<file path="config.mk">
export PLATFORM = ihp-sg13g2
export DESIGN_NAME = coffee_brewer
export DESIGN_NICKNAME = d
export VERILOG_FILES = /design/src/rtl/coffee_brewer.sv
export SDC_FILE = /design/constraint.sdc
export NUM_CORES = 1
export LEC_CHECK = 0
export ABC_AREA = 1
export CAP_MARGIN = 5
export CELL_PAD_IN_SITES_DETAIL_PLACEMENT = 0
export CELL_PAD_IN_SITES_GLOBAL_PLACEMENT = 1
export CORE_MARGIN = 25
export CORE_UTILIZATION = 44
export CTS_BUF_LIST = sg13g2_buf_2
export CTS_CLUSTER_SIZE = 8
export DETAILED_ROUTE_END_ITERATION = 16
export DONT_BUFFER_PORTS = 1
export GPL_TIMING_DRIVEN = 0
export PLACE_DENSITY_LB_ADDON = 0.1
export SLEW_MARGIN = 20
export SYNTH_ARGS = -nofsm -noshare
export SYNTH_HDL_FRONTEND = slang
export SYNTH_SLANG_ARGS = --single-unit
</file>
<file path="constraint.sdc">
create_clock -name clk -period 1.2 [get_ports clk]
set_clock_uncertainty 0.1 [all_clocks]
set_input_delay 0.06 -clock clk [delete_from_list [all_inputs] [get_ports clk]]
set_output_delay 0.06 -clock clk [all_outputs]
set_load 0.03 [all_outputs]
</file>
<file path="src/rtl/coffee_brewer.sv">
// coffee_brewer
// Brewing-unit responder for the vending controller's make loop. One beverage
// is brewed per assertion of making (cup drop, heat, pour water, optional milk),
// then done is returned. Cup removal is reported as take_out. Both phases use
// a four-phase handshake, so a cup can never be lost or counted twice.
//
// Ports
//   clk          in   rising-edge clock
//   rst_n        in   asynchronous active-low reset
//   making       in   request level from controller, held until done seen
//   coffee       in   controller waiting for removal, held until take_out
//   kind[1:0]    in   2'b01 Americano, 2'b10 Latte, others invalid
//   temp_ok      in   boiler at temperature
//   cup_present  in   cup sensor at dispense slot (synchronous)
//   fault_clr    in   clears the sticky fault flag
//   done         out  brew finished or aborted, held until making low
//   take_out     out  cup removed, held until coffee low
//   cup_drop     out  cup dispenser actuator
//   heater       out  boiler heater enable
//   pump_water   out  water pump enable
//   pump_milk    out  milk pump enable
//   busy         out  high in every state except IDLE
//   fault        out  sticky error flag
//   brew_count   out  completed (non-aborted) beverages, wraps at 16 bits
module coffee_brewer #(
    parameter int CUP_T   = 8,
    parameter int HEAT_TO = 64,
    parameter int POUR_AM = 32,
    parameter int POUR_LA = 24,
    parameter int MILK_T  = 16,
    parameter int DEB     = 4
) (
    input  logic        clk,
    input  logic        rst_n,
    input  logic        making,
    input  logic        coffee,
    input  logic [1:0]  kind,
    input  logic        temp_ok,
    input  logic        cup_present,
    input  logic        fault_clr,
    output logic        done,
    output logic        take_out,
    output logic        cup_drop,
    output logic        heater,
    output logic        pump_water,
    output logic        pump_milk,
    output logic        busy,
    output logic        fault,
    output logic [15:0] brew_count
);

    localparam int MAX_A = (CUP_T > HEAT_TO) ? CUP_T : HEAT_TO;
    localparam int MAX_B = (POUR_AM > POUR_LA) ? POUR_AM : POUR_LA;
    localparam int MAX_C = (MILK_T > DEB) ? MILK_T : DEB;
    localparam int MAX_D = (MAX_A > MAX_B) ? MAX_A : MAX_B;
    localparam int MAX_P = (MAX_D > MAX_C) ? MAX_D : MAX_C;
    localparam int CW    = $clog2(MAX_P) + 1;

    typedef enum logic [3:0] {
        IDLE, CUP, HEAT, POUR, MILK, DONE, ABORT, TAKE, RDY
    } state_t;

    state_t        state, state_next;
    logic [CW-1:0] cnt, cnt_next;
    logic          latte, latte_next;
    logic          brewed, brewed_next;
    logic          fault_set;
    logic          count_inc;
    logic [CW-1:0] pour_last;

    // One shared cycle counter serves every timed state; it is zeroed on
    // each transition so every state starts counting from 0.
    assign pour_last = latte ? CW'(POUR_LA - 1) : CW'(POUR_AM - 1);

    always_ff @(posedge clk or negedge rst_n) begin
        if (!rst_n) begin
            state      <= IDLE;
            cnt        <= '0;
            latte      <= 1'b0;
            brewed     <= 1'b0;
            fault      <= 1'b0;
            brew_count <= 16'd0;
        end else begin
            state  <= state_next;
            cnt    <= cnt_next;
            latte  <= latte_next;
            brewed <= brewed_next;
            // A new fault wins over a simultaneous clear.
            fault  <= fault_set | (fault & ~fault_clr);
            if (count_inc)
                brew_count <= brew_count + 16'd1;
        end
    end

    always_comb begin
        state_next  = state;
        cnt_next    = cnt;
        latte_next  = latte;
        brewed_next = brewed;
        fault_set   = 1'b0;
        count_inc   = 1'b0;
        case (state)
            IDLE: begin
                if (making) begin
                    if (kind == 2'b01 || kind == 2'b10) begin
                        state_next = CUP;
                        cnt_next   = '0;
                        latte_next = (kind == 2'b10);
                    end else begin
                        state_next  = ABORT;
                        brewed_next = 1'b0;
                        fault_set   = 1'b1;
                    end
                end
            end
            CUP: begin
                if (cnt == CW'(CUP_T - 1)) begin
                    state_next = HEAT;
                    cnt_next   = '0;
                end else begin
                    cnt_next = cnt + CW'(1);
                end
            end
            HEAT: begin
                if (temp_ok) begin
                    state_next = POUR;
                    cnt_next   = '0;
                end else if (cnt == CW'(HEAT_TO - 1)) begin
                    state_next  = ABORT;
                    brewed_next = 1'b0;
                    fault_set   = 1'b1;
                end else begin
                    cnt_next = cnt + CW'(1);
                end
            end
            POUR: begin
                if (cnt == pour_last) begin
                    cnt_next = '0;
                    if (latte) begin
                        state_next = MILK;
                    end else begin
                        state_next  = DONE;
                        brewed_next = 1'b1;
                        count_inc   = 1'b1;
                    end
                end else begin
                    cnt_next = cnt + CW'(1);
                end
            end
            MILK: begin
                if (cnt == CW'(MILK_T - 1)) begin
                    state_next  = DONE;
                    cnt_next    = '0;
                    brewed_next = 1'b1;
                    count_inc   = 1'b1;
                end else begin
                    cnt_next = cnt + CW'(1);
                end
            end
            DONE, ABORT: begin
                if (!making) begin
                    state_next = TAKE;
                    cnt_next   = '0;
                end
            end
            TAKE: begin
                // Debounce only runs while the controller is waiting; any
                // high sensor reading restarts the low-cycle count.
                if (coffee) begin
                    if (!brewed) begin
                        state_next = RDY;
                    end else if (cup_present) begin
                        cnt_next = '0;
                    end else if (cnt == CW'(DEB - 1)) begin
                        state_next = RDY;
                        cnt_next   = '0;
                    end else begin
                        cnt_next = cnt + CW'(1);
                    end
                end else begin
                    cnt_next = '0;
                end
            end
            RDY: begin
                if (!coffee)
                    state_next = IDLE;
            end
            default: begin
                state_next = IDLE;
                cnt_next   = '0;
            end
        endcase
    end

    // Outputs decode the state register directly, so reset drops every
    // actuator asynchronously.
    always_comb begin
        done       = (state == DONE) || (state == ABORT);
        take_out   = (state == RDY);
        cup_drop   = (state == CUP);
        heater     = (state == HEAT) || (state == POUR);
        pump_water = (state == POUR);
        pump_milk  = (state == MILK);
        busy       = (state != IDLE);
    end

endmodule

</file>
<file path="ihp-sg13g2_excerpts/config.mk">
# From ihp-sg13g2/config.mk (excerpt)
# A value set with ?= is a default, which the design's own settings replace.
export DONT_USE_CELLS += \
sg13g2_lgcp_1 \
sg13g2_sighold \
sg13g2_slgcp_1 \
sg13g2_dfrbp_2
export MIN_ROUTING_LAYER    ?= Metal2
export MAX_ROUTING_LAYER    ?= Metal5
</file>
<file path="ihp-sg13g2_excerpts/tech.lef">
# From ihp-sg13g2/lef/sg13g2_tech.lef (excerpt)
LAYER Metal1
  TYPE ROUTING ;
  DIRECTION HORIZONTAL ;
  PITCH 0.42 ;
  WIDTH 0.16 ;
END Metal1
LAYER Metal2
  TYPE ROUTING ;
  DIRECTION VERTICAL ;
  PITCH 0.48 ;
  WIDTH 0.20 ;
END Metal2
LAYER Metal3
  TYPE ROUTING ;
  DIRECTION HORIZONTAL ;
  PITCH 0.42 ;
  WIDTH 0.20 ;
END Metal3
LAYER Metal4
  TYPE ROUTING ;
  DIRECTION VERTICAL ;
  PITCH 0.48 ;
  WIDTH 0.20 ;
END Metal4
LAYER Metal5
  TYPE ROUTING ;
  DIRECTION HORIZONTAL ;
  PITCH 0.42 ;
  WIDTH 0.20 ;
END Metal5
# From ihp-sg13g2/lef/sg13g2_stdcell.lef (excerpt)
SITE CoreSite
  CLASS CORE ;
  SIZE 0.48 BY 3.78 ;
END CoreSite
</file>
<file path="ihp-sg13g2_excerpts/setRC.tcl">
# From ihp-sg13g2/setRC.tcl (excerpt)
# kohm/um and pF/um, for estimates until the routed wires are extracted.
set_layer_rc -layer Metal2 -resistance 2.53519E-03 -capacitance 1.69121E-04
set_layer_rc -layer Metal3 -resistance 1.54329E-03 -capacitance 1.82832E-04
set_layer_rc -layer Metal4 -resistance 6.31424E-04 -capacitance 1.66454E-04
set_layer_rc -layer Metal5 -resistance 6.84051E-04 -capacitance 8.57431E-05
set_wire_rc -signal -resistance 2.07259E-03 -capacitance 1.73072E-04
set_wire_rc -clock -resistance 2.48603E-03 -capacitance 1.44812E-04
</file>
<file path="ihp-sg13g2_excerpts/cells.lib">
/* Parts of the Liberty data used for synthesis and timing (excerpt, values as in the source). It
   holds, for a selection of cell families, the type with the most total area after synthesis of the
   first run. It also covers part of the worst setup path after layout of the first run. Some of
   that path's arcs have their delay table, with only the index points near the path's slews and
   loads. Of an arc's conditions, only those that set its delay on the path are kept. Further tables
   are examples, with their first few index points only. Everything else is left out. */
/* ihp-sg13g2/lib/sg13g2_stdcell_typ_1p20V_25C.lib */
library (sg13g2_stdcell_typ_1p20V_25C) {
  delay_model : table_lookup;
  capacitive_load_unit (1,pf);
  leakage_power_unit : "1pW";
  time_unit : "1ns";
  voltage_unit : "1V";
  nom_temperature : 25;
  nom_voltage : 1.2;
  operating_conditions (sg13g2_stdcell_typ_1p20V_25C) {
    process : 1;
    temperature : 25;
    voltage : 1.2;
  }
  lu_table_template (TIMING_DELAY_7x7ds1) {
    variable_1 : input_net_transition;
    variable_2 : total_output_net_capacitance;
  }
  power_lut_template (passive_POWER_7x1ds1) {
    variable_1 : input_transition_time;
  }
  cell (sg13g2_buf_2) {
    area : 9.072;
    pin (X) {
      direction : "output";
      function : "A";
      timing () {
        related_pin : "A";
        timing_sense : positive_unate;
        timing_type : combinational;
        cell_fall (TIMING_DELAY_7x7ds1) {
          index_1 ("0.0966, 0.174");
          index_2 ("0.001, 0.0468, 0.078");
          values ( \
            "0.0973287, 0.160149, 0.195372", \
            "0.121182, 0.185907, 0.221283" \
          );
        }
      }
    }
    pin (A) {
      direction : "input";
      capacitance : 0.00261926;
      rise_capacitance : 0.002663;
      fall_capacitance : 0.00257552;
    }
  }
  cell (sg13g2_dfrbpq_1) {
    area : 48.9888;
    cell_leakage_power : 510.516;
    pin (Q) {
      direction : "output";
      function : "IQ";
    }
    pin (CLK) {
      direction : "input";
      capacitance : 0.00276968;
      rise_capacitance : 0.00296935;
      fall_capacitance : 0.00253673;
      internal_power () {
        rise_power (passive_POWER_7x1ds1) {
          index_1 ("0.0186, 0.0966");
          values ( \
            "0.0110468, 0.0106605" \
          );
        }
      }
    }
    pin (D) {
      direction : "input";
      capacitance : 0.00141962;
      rise_capacitance : 0.00140953;
      fall_capacitance : 0.00142972;
    }
    pin (RESET_B) {
      direction : "input";
      capacitance : 0.00508666;
      rise_capacitance : 0.00509659;
      fall_capacitance : 0.00507838;
    }
    ff (IQ,IQN) {
      clear : "RESET_B'";
      clocked_on : "CLK";
      next_state : "D";
    }
  }
  cell (sg13g2_inv_1) {
    area : 5.4432;
    cell_leakage_power : 63.0032;
    pin (Y) {
      direction : "output";
      function : "!(A)";
    }
    pin (A) {
      direction : "input";
      capacitance : 0.00286745;
      rise_capacitance : 0.0029192;
      fall_capacitance : 0.00281571;
    }
  }
  cell (sg13g2_inv_2) {
    area : 7.2576;
    pin (Y) {
      direction : "output";
      function : "!(A)";
      timing () {
        related_pin : "A";
        timing_sense : negative_unate;
        timing_type : combinational;
        cell_fall (TIMING_DELAY_7x7ds1) {
          index_1 ("0.0186, 0.0966, 0.174");
          index_2 ("0.001, 0.0468");
          values ( \
            "0.0173028, 0.0716669", \
            "0.0342181, 0.117249", \
            "0.0429622, 0.15119" \
          );
        }
      }
    }
    pin (A) {
      direction : "input";
      capacitance : 0.00567488;
      rise_capacitance : 0.0057764;
      fall_capacitance : 0.00557335;
    }
  }
  cell (sg13g2_nand2_1) {
    area : 7.2576;
    cell_leakage_power : 81.2456;
    pin (Y) {
      direction : "output";
      function : "!(A*B)";
    }
    pin (A) {
      direction : "input";
      capacitance : 0.00288593;
      rise_capacitance : 0.00292764;
      fall_capacitance : 0.00284422;
    }
    pin (B) {
      direction : "input";
      capacitance : 0.00297812;
      rise_capacitance : 0.00309603;
      fall_capacitance : 0.0028602;
    }
  }
  cell (sg13g2_nand2_2) {
    area : 10.8864;
    pin (Y) {
      direction : "output";
      function : "!(A*B)";
      timing () {
        related_pin : "A";
        timing_sense : negative_unate;
        timing_type : combinational;
        cell_rise (TIMING_DELAY_7x7ds1) {
          index_1 ("0.0186, 0.0966");
          index_2 ("0.001, 0.0468");
          values ( \
            "0.0204448, 0.0866931", \
            "0.0389719, 0.129352" \
          );
        }
      }
    }
    pin (A) {
      direction : "input";
      capacitance : 0.00559162;
      rise_capacitance : 0.00568422;
      fall_capacitance : 0.00549903;
    }
    pin (B) {
      direction : "input";
      capacitance : 0.00571313;
      rise_capacitance : 0.00595231;
      fall_capacitance : 0.00547395;
    }
  }
  cell (sg13g2_nor2_1) {
    area : 7.2576;
    cell_leakage_power : 82.9235;
    pin (Y) {
      direction : "output";
      function : "!(A+B)";
    }
    pin (A) {
      direction : "input";
      capacitance : 0.00304068;
      rise_capacitance : 0.00301218;
      fall_capacitance : 0.00306918;
    }
    pin (B) {
      direction : "input";
      capacitance : 0.00291906;
      rise_capacitance : 0.00299277;
      fall_capacitance : 0.00284534;
    }
  }
  cell (sg13g2_nor3_2) {
    area : 16.3296;
    pin (Y) {
      direction : "output";
      function : "!(A+B+C)";
      timing () {
        related_pin : "B";
        timing_sense : negative_unate;
        timing_type : combinational;
        cell_rise (TIMING_DELAY_7x7ds1) {
          index_1 ("0.0186, 0.0966, 0.174");
          index_2 ("0.001, 0.0468, 0.078");
          values ( \
            "0.0646975, 0.269395, 0.406645", \
            "0.0892436, 0.298488, 0.43628", \
            "0.103805, 0.324675, 0.46273" \
          );
        }
      }
    }
    pin (A) {
      direction : "input";
      capacitance : 0.00575969;
      rise_capacitance : 0.00569391;
      fall_capacitance : 0.00582547;
    }
    pin (B) {
      direction : "input";
      capacitance : 0.0057518;
      rise_capacitance : 0.00575015;
      fall_capacitance : 0.00575344;
    }
    pin (C) {
      direction : "input";
      capacitance : 0.00557185;
      rise_capacitance : 0.00574315;
      fall_capacitance : 0.00540054;
    }
  }
  cell (sg13g2_o21ai_1) {
    area : 9.072;
    cell_leakage_power : 126.64;
    pin (Y) {
      direction : "output";
      function : "!((A1+A2)*B1)";
    }
    pin (A1) {
      direction : "input";
      capacitance : 0.00337155;
      rise_capacitance : 0.00346418;
      fall_capacitance : 0.00327892;
    }
    pin (A2) {
      direction : "input";
      capacitance : 0.0033406;
      rise_capacitance : 0.00352754;
      fall_capacitance : 0.00315366;
    }
    pin (B1) {
      direction : "input";
      capacitance : 0.00320963;
      rise_capacitance : 0.00329962;
      fall_capacitance : 0.00311964;
    }
  }
  cell (sg13g2_xor2_1) {
    area : 14.5152;
    pin (X) {
      direction : "output";
      function : "(A^B)";
      timing () {
        related_pin : "B";
        timing_sense : positive_unate;
        timing_type : combinational;
        when : "!A";
        cell_rise (TIMING_DELAY_7x7ds1) {
          index_1 ("0.0186, 0.0966");
          index_2 ("0.001, 0.0234");
          values ( \
            "0.0748588, 0.203347", \
            "0.106176, 0.236836" \
          );
        }
      }
    }
    pin (A) {
      direction : "input";
      capacitance : 0.00574527;
      rise_capacitance : 0.00581365;
      fall_capacitance : 0.00567688;
    }
    pin (B) {
      direction : "input";
      capacitance : 0.00513561;
      rise_capacitance : 0.00521677;
      fall_capacitance : 0.00505445;
    }
  }
}
</file>
# Word-level counts from Yosys, hierarchy flattened
# Cells that the tools add are included.
# totals
regBits,30
latchBits,0
ramBits,0
romBits,0
out_inout_bits,24
mem_count,0
# op_classes
add_sub_neg,2
n_mul,0
div_mod_pow,0
magnitude_cmp,0
eq_ne,32
n_shift,0
mux,46
bitwise_logic,4
n_reduce_logical,11
# op_table
operator,n
$mux W7,12
$pmux W7 S8,1
$mux W4,13
$pmux W4 S8,1
$ne A2 B2 Y1 const B,9
$add A16 B1 Y16 const B,1
$eq A4 B3 Y1 const B,4
$mux W1,15
$ne A3 B3 Y1 const B,5
$reduce_and A10 Y1,1
$eq A4 B2 Y1 const B,2
$reduce_and A8 Y1,1
$reduce_bool A4 Y1,2
$add A7 B1 Y7 const B,1
$eq A7 B2 Y1 const B,1
$eq A7 B3 Y1 const B,1
$eq A7 B4 Y1 const B,1
$eq A7 B5 Y1,1
$eq A7 B6 Y1 const B,1
$ne A2 B1 Y1 const B,3
$reduce_and A6 Y1,1
$eq A4 B1 Y1 const B,1
$eq A4 B4 Y1 const B,1
$logic_not A4 Y1,1
11 further kinds,15

# Longest topological paths before layout
# Gate-level depths: netlist of the first run.
# logic_depth
ltp_word,6
mapped_depth,11
depth_no_buf,11

# Least setup slack after synthesis of the first run
# OpenSTA, ideal clock, no wires.
# synth_path
path_kind,register -> register
start,register state[2]
end,register cnt[5]
setup_time_ns,0.121
arrival_ns,1.238
required_ns,0.979
setup_slack_ns,-0.259
path_stages_with_launch,11
path_buffers,0
period_less_slack_ns,1.459
cell_sequence,dfrbpq_1 > nor2_2 > inv_1 > nor2_1 > nand2_1 > nor2_2 > nand3_1 > nand2_2 > inv_2 > o21ai_1 > nor2b_1
# synth_between
elab_chain_len,4
word_cells_on_any_way,18
cone_classes,13 x eq/ne; 1 x mux; 1 x bitwise; 3 x reduce/logical
# synth_lines
item,line,source
start: declaration,63,"state_t state, state_next;"
start signal: assignment,84,state <= state_next;
$eq A4 B3 Y1,102,case (state)
$reduce_or A2 Y1,102,
$ne A2 B2 Y1 (no source line),n/a,
$reduce_and A6 Y1 (no source line),n/a,
end signal: assignment,85,cnt <= cnt_next;
end: declaration,64,"logic [CW-1:0] cnt, cnt_next;"
# Parallel ways exist; a longest one is shown, timed or not.
# A chain may end at the register's enable or synchronous reset.

# Final worst setup path of the first run
# layout_path
start,register state[1]
end,register brew_count[8]
# layout_between
elab_chain_len,2
word_cells_on_any_way,3
cone_classes,2 x eq/ne; 1 x mux
# layout_lines
item,line,source
$eq A4 B3 Y1,n/a,
via pump_milk,46,"output logic pump_milk,"
$pmux W1 S2,102,
end signal: assignment,91,brew_count <= brew_count + 16'd1;
end: declaration,49,output logic [15:0] brew_count
# The timed path passes the listed nets, and every way through them passes these cells.

# Cells and area after synthesis of the first run, for the excerpt's cell types
# synth_cell_usage
lib_cell,n,total_area_um2
dfrbpq_1,30,1469.7
nand2_1,29,210.5
inv_1,36,196.0
nor2_1,23,166.9
o21ai_1,18,163.3
nand2_2,9,98.0
xor2_1,4,58.1
nor3_2,3,49.0
inv_2,1,7.3
types not in the excerpt (11),70,702.2
all cells,223,3120.8

# Cell delays on the worst setup path of the routed design of the first run
# Extracted parasitics: loads include the wires, and delays are computed at the effective capacitance, not at the whole load.
# layout_path_start
path_kind,register -> register
launch_clk_at_ns,0.2496
# layout_arcs
lib_cell,arc,edges,wire_delay_in_ns,input_transition_ns,fanout,load_cap_pF,arc_delay_ns,out_arrival_ns
dfrbpq_2,CLK->Q,rise->fall,0.0000,0.0654,3,0.0176,0.2118,0.4614
nor2_2,A->Y,fall->rise,0.0002,0.0397,2,0.0110,0.0762,0.5378
inv_2,A->Y,rise->fall,0.0001,0.0641,3,0.0167,0.0514,0.5893
nor2_2,A->Y,fall->rise,0.0003,0.0385,6,0.0645,0.2325,0.8221
nand2_2,B->Y,rise->fall,0.0008,0.2764,1,0.0061,0.0988,0.9217
nand2_2,A->Y,fall->rise,0.0000,0.0592,5,0.0250,0.0710,0.9928
nand3_1,A->Y,rise->fall,0.0005,0.0654,2,0.0067,0.0957,1.0890
buf_2,A->X,fall->fall,0.0000,0.0970,2,0.0120,0.1125,1.2015
nor3_2,B->Y,fall->rise,0.0002,0.0328,3,0.0154,0.1337,1.3354
buf_1,A->X,rise->rise,0.0001,0.1324,1,0.0068,0.1097,1.4452
xor2_1,B->X,rise->rise,0.0001,0.0401,1,0.0017,0.0875,1.5328
# layout_capture
arrival_ns,1.5328
required_ns,1.2244
setup_slack_ns,-0.3084

==> impl_metrics.json, run 1 <==
{
  "yosysSeqAreaShare_pct": 47.1,
  "crit_path_start": "state[1]$_DFFE_PN0P_",
  "drt-pass1-iter-count": 4,
  "r2r_slack_ps": -310,
  "routed_wl_um": 7350,
  "place_inst": 224,
  "cp-start-kind": "flop",
  "finalSetupViolations": 28,
  "post-route-period-util_pct": 126,
  "nWellTaps": 0,
  "combPwrFrac_pct": 43.7,
  "cp_max_fo": 6,
  "wl_per_cell_um": 24.2,
  "ir_drop_mv": 10.0,
  "via_per_inst": 5.71,
  "p_leak_nw": 180,
  "io_pins": 33,
  "cts.sinks": 30,
  "critPathCaptureType": "flop",
  "grt_max_degree": 31,
  "crit_arrival_ps": 1530,
  "power_frac_clock_pct": 12.8,
  "synth_cell_types": 20,
  "dieHeight_um": 134,
  "maxSlewViolCount": 0,
  "cts.path.max_buffers": 2,
  "muxShareOfSynthArea_pct": 0,
  "fill_cells": 368,
  "vias": 1730,
  "p_int_mw": 2.45,
  "relSlewSlack_pct": 86.3,
  "syn2layout_area_growth_pct": 30.2,
  "cap_violations": 0,
  "clk_pin_slew_ps": 70,
  "critPathRequiredTime_ps": 1220,
  "post-route-util_pct": 61.3,
  "violations": "negative hold slack, negative setup slack",
  "gp_congestion": 0.515,
  "fin_hold_ws_ps": -20.5,
  "cts_buffers": 9,
  "ys_ff_latch": 30,
  "overflow": 0,
  "synth-simple-area-share_pct": 32.0,
  "rr_startpoint": "state[1]$_DFFE_PN0P_",
  "sw_frac_of_total_pct": 34.9,
  "syn_avg_cell_area_um2": 14.0,
  "power.switching_mw": 1.32,
  "final_common_cell": "buf_1",
  "die_x_um": 134,
  "rr_endpoint": "brew_count[8]$_DFFE_PN0P_",
  "antenna_cells": 0,
  "start_util_pct": 47.1,
  "synth_comb_area_leader": "simple AND/OR/NAND/NOR gates",
  "fmax_mhz": 663,
  "rr_worst_depth": 10,
  "rsz0062_at_grt": "true",
  "criticalPathCategory": "flop to flop",
  "grt_use_total_pct": 5.66,
  "power_density_nw_per_um2": 928,
  "drv_fanout": 0,
  "cts_tree": "built",
  "report.final.hold_viol_count": 1,
  "dieArea_um2": 18000,
  "worst_slew_pin_slew_ps": 343,
  "setup_ws_ps": -308,
  "final_nets": 307,
  "place_ws_ps": -445,
  "cts_root_buf": "buf_2",
  "most-common-layout-cells": "buf_1, inv_1, dfrbpq_1, buf_2, nand2_2",
  "grt_pass1_vias": 1746,
  "layoutNonFillerInstCount": 303,
  "syn-num-nets": 232,
  "final_layout_size_suffix_gt1_share_pct": 31.4,
  "core_um2": 6630,
  "drt_drc_violations_left": 0,
  "outcome": "complete, but fails checks",
  "hold_path_class": "input port to flop",
  "syn_area_um2": 3120,
  "cts.htree.levels": 3,
  "pwr-share-seq_pct": 43.5,
  "portBuffers": 0,
  "grt_antenna_before_repair": 0,
  "first_iter_violations": 156,
  "synthXorXnorAreaFrac_pct": 5.12,
  "fin_crit_ps": 1510,
  "grt_pass1_wl_um": 11200,
  "clk_latency_ps": 250,
  "final_antenna_net_count": 0,
  "synthCells": 223,
  "rows": 21,
  "crit_path_end": "brew_count[8]$_DFFE_PN0P_",
  "place_hpwl_um": 4750,
  "yosysWarnings": 1,
  "synth_compound_area_share_pct": 9.30
}
-- logic make-up (layout without fill, tap and decap cells) --
kind of cell | after synthesis | after routing
AOI/OAI and AO/OA | 32 | 32
and+or+nand+nor | 113 | 113
DFF | 30 | 30
buffers and inverters | 37 | 117
xor gates and xnor gates | 11 | 11
-- worst min path at each step --
| stage | from | end | slack [ps] | depth (start not counted) |
|---|---|---|---|---|
| floorplan | rst_n | brew_count[0]$_DFFE_PN0P_ | 60 | 0 |
| global placement | rst_n | brew_count[13]$_DFFE_PN0P_ | 70 | 0 |
| detailed placement | rst_n | brew_count[13]$_DFFE_PN0P_ | 70 | 0 |
| CTS | kind[0] | latte$_DFFE_PN0P_ | 20 | 6 |
| global route | temp_ok | fault$_DFF_PN0_ | -20 | 4 |
| finish | temp_ok | fault$_DFF_PN0_ | -20 | 4 |
-- worst max-delay path, cell delays in order, from the launching register on --
cell and delay, ps:
dfrbpq_2 210, nor2_2 80, inv_2 50, nor2_2 230, nand2_2 100, nand2_2 70
nand3_1 100, buf_2 110, nor3_2 130, buf_1 110, xor2_1 90
-- flip-flops by register name (all words and copies together), names as in the netlist --
| signal | count |
|---|---|
| fault | 1 |
| brewed | 1 |
| state | 4 |
| cnt | 7 |
| latte | 1 |
| brew_count | 16 |
-- cell type report --
cell class,count,area [µm²],share of cell area (%)
multi-input cells,156,1590,39.1
clock inverters,2,10.9,0.268
clock buffers,14,127,3.12
repair buffers,64,635,15.6
inverters,37,223,5.49
flip-flops and latches,30,1480,36.4
-- cells in the mapped netlist, drive strengths merged --
| cell type | instances | area, µm² |
|---|---|---|
| nand2 | 38 | 308 |
| inv | 37 | 203 |
| nor2 | 31 | 254 |
| dfrbpq | 30 | 1470 |
| o21ai | 18 | 163 |
| a21oi | 14 | 127 |
| nor3 | 14 | 149 |
| nand3 | 11 | 99.8 |
| nor2b | 10 | 94.3 |
| xnor2 | 7 | 102 |
| nand2b | 4 | 36.3 |
| xor2 | 4 | 58.1 |
| nand4 | 2 | 21.8 |
| nor4 | 2 | 21.8 |
| nand3b | 1 | 12.7 |
-- metal layers --
metal | GRT usage, % | wire length, µm | vias to the layer above
Metal2 | 14.5 | 3990 | 817
Metal1 | - | - | 885
Metal5 | 0 | 0 | -
Metal4 | 0 | 119 | 0
Metal3 | 8.76 | 3230 | 28
-- power groups by stage --
stage | clock network (mW) | logic [mW] | registers [mW]
after floorplan | 0 | 0.907 | 1.64
after global placement | 0 | 1.11 | 1.66
after detailed placement | 0 | 1.13 | 1.66
after CTS | 0.496 | 1.53 | 1.64
after global routing | 0.543 | 1.81 | 1.65
final | 0.484 | 1.65 | 1.64
-- metrics by stage --
stage          TNS, ps  instance area, µm²  hold WS [ps]  total power [mW]
2_1_floorplan    -1140                3170          57.0              2.55
3_3_place_gp     -5860                3170          71.8              2.76
3_5_place_dp     -7320                3170          74.4              2.79
4_1_cts          -4650                3900          17.3              3.67
5_1_grt          -8860                4060         -17.9              4.00
6_report         -5840                4060         -20.5              3.77
-- repair_timing --
action                                  in CTS  in global routing
hold buffers                                 6                  0
pin swaps                                   18                 21
resized for setup                           30                 21
setup buffers                               48                 15
hold endpoints to repair                    33                  0
endpoints found under the setup margin      28                 35
Power figures use the tool's default switching activity.
==> run 2, diff against run 1 <==
--- a/config.mk
+++ b/config.mk
@@ -9,6 +9,7 @@
 export CAP_MARGIN = 5
 export CELL_PAD_IN_SITES_DETAIL_PLACEMENT = 0
 export CELL_PAD_IN_SITES_GLOBAL_PLACEMENT = 1
+export CORE_ASPECT_RATIO = 0.6
 export CORE_MARGIN = 25
 export CORE_UTILIZATION = 44
 export CTS_BUF_LIST = sg13g2_buf_2
==> run 2 against run 1 <==
Effect of this change:
- the flow finishes with violations (negative setup slack)
- combinational power increased by 16%
- setup slack improved by 0.71 ps
- critical path type unchanged
- highest routed layer unchanged
- first-iteration DRC count decreased by 0.64%
- fmax about the same
- critical endpoint is now cnt[4]$_DFFE_PN0P_
==> impl_metrics.json, run 2 (synthesis gave the netlist of run 1 again) <==
{
  "setup-tns-final_ps": -6270,
  "criticalPathCategory": "flop to flop",
  "power_frac_clock_pct": 12.2,
  "overflow": 0,
  "dieArea_um2": 18300,
  "rsz0062_at_grt": "true",
  "finalSetupViolations": 30,
  "cts.sinks": 30,
  "maxSlewViolCount": 0,
  "antenna_cells": 0,
  "drt_drc_violations_left": 0,
  "dr_wl_metal4_um": 144,
  "syn2layout_area_growth_pct": 34.0,
  "portBuffers": 0,
  "gp_congestion": 0.480,
  "gr-usage-metal4_pct": 0.0240,
  "sw_frac_of_total_pct": 34.9,
  "grt_pass1_wl_um": 11800,
  "fmax_mhz": 663,
  "drv_fanout": 0,
  "via_per_inst": 5.66,
  "worst_slew_pin_slew_ps": 339,
  "rr_startpoint": "state[1]$_DFFE_PN0P_",
  "io_pins": 33,
  "grt_use_total_pct": 5.61,
  "place_hpwl_um": 4780,
  "largest_registers": "brew_count x16, cnt x7, state x4",
  "cts_root_buf": "buf_2",
  "ir_drop_mv": 12.3,
  "grt_pass1_vias": 1829,
  "r2r_slack_ps": -310,
  "critPathRequiredTime_ps": 1230,
  "cp-start-kind": "flop",
  "wl_per_cell_um": 24.9,
  "metal3_usage_pct": 9.72,
  "post-route-period-util_pct": 126,
  "grt.busiest_layer": "Metal2",
  "cts.htree.levels": 3,
  "cap_violations": 0,
  "routedLengthmetal2_um": 3820,
  "hold_path_class": "input port to flop",
  "largest_register_ffs": 16,
  "most-common-layout-cells": "buf_1, inv_1, buf_2",
  "vias": 1759,
  "power_density_nw_per_um2": 968,
  "setup_ws_ps": -308,
  "post-route-util_pct": 64.0,
  "p_leak_nw": 171,
  "min_from": "kind[0]",
  "fin_hold_ws_ps": 33.3,
  "cts_tree": "built",
  "grt_antenna_before_repair": 0,
  "drt-pass1-iter-count": 4,
  "first_iter_violations": 155,
  "rows": 16,
  "place_area_um2": 3170,
  "metal3WireLength_um": 3770,
  "outcome": "complete, but fails checks",
  "nWellTaps": 0,
  "routed_wl_um": 7730,
  "fin_crit_ps": 1510,
  "die_x_um": 159,
  "core_um2": 6530,
  "start_util_pct": 47.8,
  "regMostFlops": "brew_count",
  "final_common_cell": "buf_1",
  "use_metal2_pct": 13.0,
  "final_antenna_net_count": 0,
  "grt_max_degree": 31,
  "pwr-share-seq_pct": 40.4,
  "relSlewSlack_pct": 86.5,
  "critPathCaptureType": "flop",
  "dieHeight_um": 115,
  "cts_buffers": 9,
  "report.final.hold_viol_count": 0,
  "crit_path_start": "state[1]$_DFFE_PN0P_",
  "combPwrFrac_pct": 47.5,
  "power.switching_mw": 1.41,
  "clk_latency_ps": 250,
  "finalInstanceArea_um2": 4180,
  "violations": "negative setup slack",
  "cp_max_fo": 8,
  "cts.path.max_buffers": 2,
  "crit_arrival_ps": 1540,
  "final_layout_size_suffix_gt1_share_pct": 33.4,
  "final_nets": 315,
  "clk_pin_slew_ps": 60,
  "p_int_mw": 2.63
}
-- run 2: cell count changes in the layout (fill, tap and decap cells not counted), sizes merged --
cell  change
buf       +8
-- run 2: final timing paths --
| kind | to | cells after the start |
|---|---|---|
| setup / recovery | cnt[4]$_DFFE_PN0P_ | 11 |
| hold / removal | latte$_DFFE_PN0P_ | 6 |
| setup reg to reg | cnt[4]$_DFFE_PN0P_ | 11 |
| hold reg to reg | cnt[1]$_DFFE_PN0P_ | 2 |
| max in group asynchronous | brew_count[3]$_DFFE_PN0P_ | 3 |
| min in group asynchronous | state[3]$_DFFE_PN0P_ | 2 |
-- run 2: power by group through the flow --
stage | Sequential, mW | Combinational, mW | Clock (mW)
after global placement | 1.66 | 1.11 | 0
after detailed placement | 1.66 | 1.14 | 0
after CTS | 1.63 | 1.66 | 0.491
after global routing | 1.64 | 2.10 | 0.539
after floorplan | 1.64 | 0.907 | 0
final | 1.63 | 1.92 | 0.492
-- run 2: area by class of cell --
type / instances / area (µm²)
Clock buffer: 14 / 127
Clock inverter: 2 / 10.9
Fill cell: 340 / 2350
Inverter: 37 / 232
Multi-Input combinational cell: 156 / 1610
Sequential cell: 30 / 1480
Timing Repair Buffer: 72 / 724
-- run 2: routing by layer --
metal	up-vias	share of wire, %
Metal5	-	0
Metal1	902	-
Metal3	44	49
Metal4	0	1.9
Metal2	813	49
-- run 2: per-stage QoR --
stage,power (mW),instances,setup WS (ps)
finish,4.05,311,-308
global route,4.28,311,-424
CTS,3.79,294,-259
detailed placement,2.80,224,-554
global placement,2.77,223,-392
floorplan,2.55,223,-115
-- run 2: worst max-delay path, cell delays in order, from the launching register on --
cell and delay (ps):
dfrbpq_2 220, buf_1 120, inv_1 60, nor2_2 160, nand2_2 90, nor2_2 120, nand3_1 150, nand2_2 100
inv_4 50, buf_16 80, o21ai_1 40, nor2b_1 100
-- run 2: what timing repair did --
item,in CTS,in global routing
pin swaps,26,14
endpoints found under the setup margin,28,34
hold buffers,6,0
setup buffers,50,16
gates resized for setup,40,24
hold endpoints to repair,33,0
==> run 3, diff against run 2 <==
--- a/config.mk
+++ b/config.mk
@@ -6,16 +6,16 @@
 export NUM_CORES = 1
 export LEC_CHECK = 0
 export ABC_AREA = 1
+export BUFFER_PORTS_ARGS = -buffer_cell sg13g2_buf_4
 export CAP_MARGIN = 5
 export CELL_PAD_IN_SITES_DETAIL_PLACEMENT = 0
 export CELL_PAD_IN_SITES_GLOBAL_PLACEMENT = 1
 export CORE_ASPECT_RATIO = 0.6
 export CORE_MARGIN = 25
-export CORE_UTILIZATION = 44
+export CORE_UTILIZATION = 40
 export CTS_BUF_LIST = sg13g2_buf_2
 export CTS_CLUSTER_SIZE = 8
 export DETAILED_ROUTE_END_ITERATION = 16
-export DONT_BUFFER_PORTS = 1
 export GPL_TIMING_DRIVEN = 0
 export PLACE_DENSITY_LB_ADDON = 0.1
 export SLEW_MARGIN = 20
==> run 3 against run 2 <==
Effect of this change:
- the flow still finishes with violations (negative setup slack)
- fmax increased by 9.3%
- clock power barely moved
- final area is 4.0% higher
- die area increased by 6.2%
- total power down 8.2%
- setup slack improved by 130 ps
==> impl_metrics.json, run 3 (synthesis gave the netlist of run 1 again) <==
{
  "setup-tns-final_ps": -3390,
  "final_common_cell": "buf_1",
  "drv_fanout": 0,
  "portBuffers": 32,
  "cts.htree.levels": 3,
  "hold_depth": 5,
  "dieHeight_um": 118,
  "grt_pass1_wl_um": 11300,
  "most-common-layout-cells": "buf_1, buf_4, inv_1",
  "gp_congestion": 0.516,
  "rsz0062_at_grt": "true",
  "setup_ws_ps": -180,
  "fmax_mhz": 725,
  "clk_pin_slew_ps": 60,
  "drt-pass1-iter-count": 4,
  "fill_cells": 401,
  "antenna_cells": 0,
  "dieArea_um2": 19400,
  "core_um2": 7280,
  "power_density_nw_per_um2": 855,
  "place_ws_ps": -514,
  "register_area_um2": 1480,
  "power.switching_mw": 1.24,
  "cts.path.max_buffers": 2,
  "report.final.hold_viol_count": 0,
  "overflow": 0,
  "crit_arrival_ps": 1390,
  "vias": 1745,
  "cap_violations": 0,
  "cts_root_buf": "buf_2",
  "multi_input_area_um2": 1530,
  "largest_register_ffs": 16,
  "p_int_mw": 2.48,
  "cp_max_fo": 7,
  "place_hpwl_um": 5060,
  "critPathRequiredTime_ps": 1210,
  "violations": "negative setup slack",
  "layoutNonFillerInstCount": 324,
  "clk_latency_ps": 250,
  "fin_crit_ps": 1380,
  "critPathCaptureType": "flop",
  "wl_per_cell_um": 21.8,
  "sw_frac_of_total_pct": 33.4,
  "drt_drc_violations_left": 0,
  "post-route-util_pct": 59.8,
  "io_pins": 33,
  "place_inst": 261,
  "first_iter_violations": 72,
  "grt_pass1_vias": 1902,
  "finalSetupViolations": 25,
  "worst_slew_pin_slew_ps": 231,
  "largest_registers": "brew_count x16, cnt x7, state x4",
  "nWellTaps": 0,
  "outcome": "complete, but fails checks",
  "cts_tree": "built",
  "grt_max_degree": 9,
  "criticalPathCategory": "flop to flop",
  "syn2layout_area_growth_pct": 39.4,
  "routed_wl_um": 7080,
  "finalInstanceArea_um2": 4350,
  "grt_use_total_pct": 5.33,
  "rr_worst_depth": 12,
  "rows": 17,
  "die_x_um": 164,
  "cts_buffers": 9,
  "final_antenna_net_count": 0,
  "power_mw": 3.72,
  "relSlewSlack_pct": 90.8,
  "hold_path_class": "input port to flop",
  "regMostFlops": "brew_count",
  "ir_drop_mv": 10.1,
  "start_util_pct": 42.9,
  "via_per_inst": 5.39,
  "combPwrFrac_pct": 42.8,
  "p_leak_nw": 211,
  "fin_hold_ws_ps": 99.8,
  "cts.sinks": 30,
  "post-route-period-util_pct": 115,
  "final_layout_size_suffix_gt1_share_pct": 34.6,
  "final_nets": 328,
  "pwr-share-seq_pct": 44.0,
  "place_area_um2": 3670,
  "grt_antenna_before_repair": 0,
  "maxSlewViolCount": 0,
  "power_frac_clock_pct": 13.2,
  "cp-start-kind": "flop"
}
-- run 3: final cells by class --
class | instances | share of cell area, %
Multi-Input combinational cell | 156 | 35.2
Sequential cell | 30 | 34.1
Timing Repair Buffer | 85 | 22.5
Inverter | 37 | 5.09
Clock buffer | 14 | 2.92
Clock inverter | 2 | 0.250
-- run 3: repair_timing --
item	in CTS	in global routing
setup buffers	42	5
cloned	0	0
resized for setup	20	14
endpoints found under the setup margin	28	34
hold buffers	5	0
endpoints found under the hold margin	3	0
pin swaps	19	10
-- run 3: path summary, 6_finish.rpt --
check                                            from                          to  slack [ps]
setup / recovery                   cnt[1]$_DFFE_PN0P_        state[0]$_DFFE_PN0P_        -180
hold / removal                                temp_ok             fault$_DFF_PN0_         100
setup reg to reg                   cnt[1]$_DFFE_PN0P_        state[0]$_DFFE_PN0P_        -180
hold reg to reg            brew_count[12]$_DFFE_PN0P_  brew_count[12]$_DFFE_PN0P_         200
max in group asynchronous                       rst_n  brew_count[12]$_DFFE_PN0P_         540
min in group asynchronous                       rst_n           latte$_DFFE_PN0P_         110
-- run 3: per-layer routing --
| metal | routed length (µm) | part of all wire [%] | track usage (%) | vias to the layer above |
|---|---|---|---|---|
| Metal3 | 3760 | 53 | 10.2 | 25 |
| Metal2 | 3210 | 45 | 11.1 | 791 |
| Metal4 | 109 | 1.5 | 0 | 0 |
| Metal1 | - | - | - | 929 |
| Metal5 | 0 | 0 | 0 | - |
-- run 3: worst max-delay path, cell delays in order, from the launching register on --
cell and delay, ps:
dfrbpq_2 210, nand2_2 50, nor2b_2 90, nand2_2 90
buf_4 90, nor2_2 60, inv_2 30, nor2_2 60
buf_1 80, nand2_2 60, a21oi_2 70, nand2_2 120
o21ai_1 110
-- run 3: power groups by stage --
stage          sequential (mW)  clock, mW  combinational [mW]
4_1_cts                   1.63      0.503                1.48
6_report                  1.63      0.491                1.59
5_1_grt                   1.64      0.550                1.77
3_3_place_gp              1.65          0                1.28
3_5_place_dp              1.65          0                1.29
2_1_floorplan             1.64          0               0.907
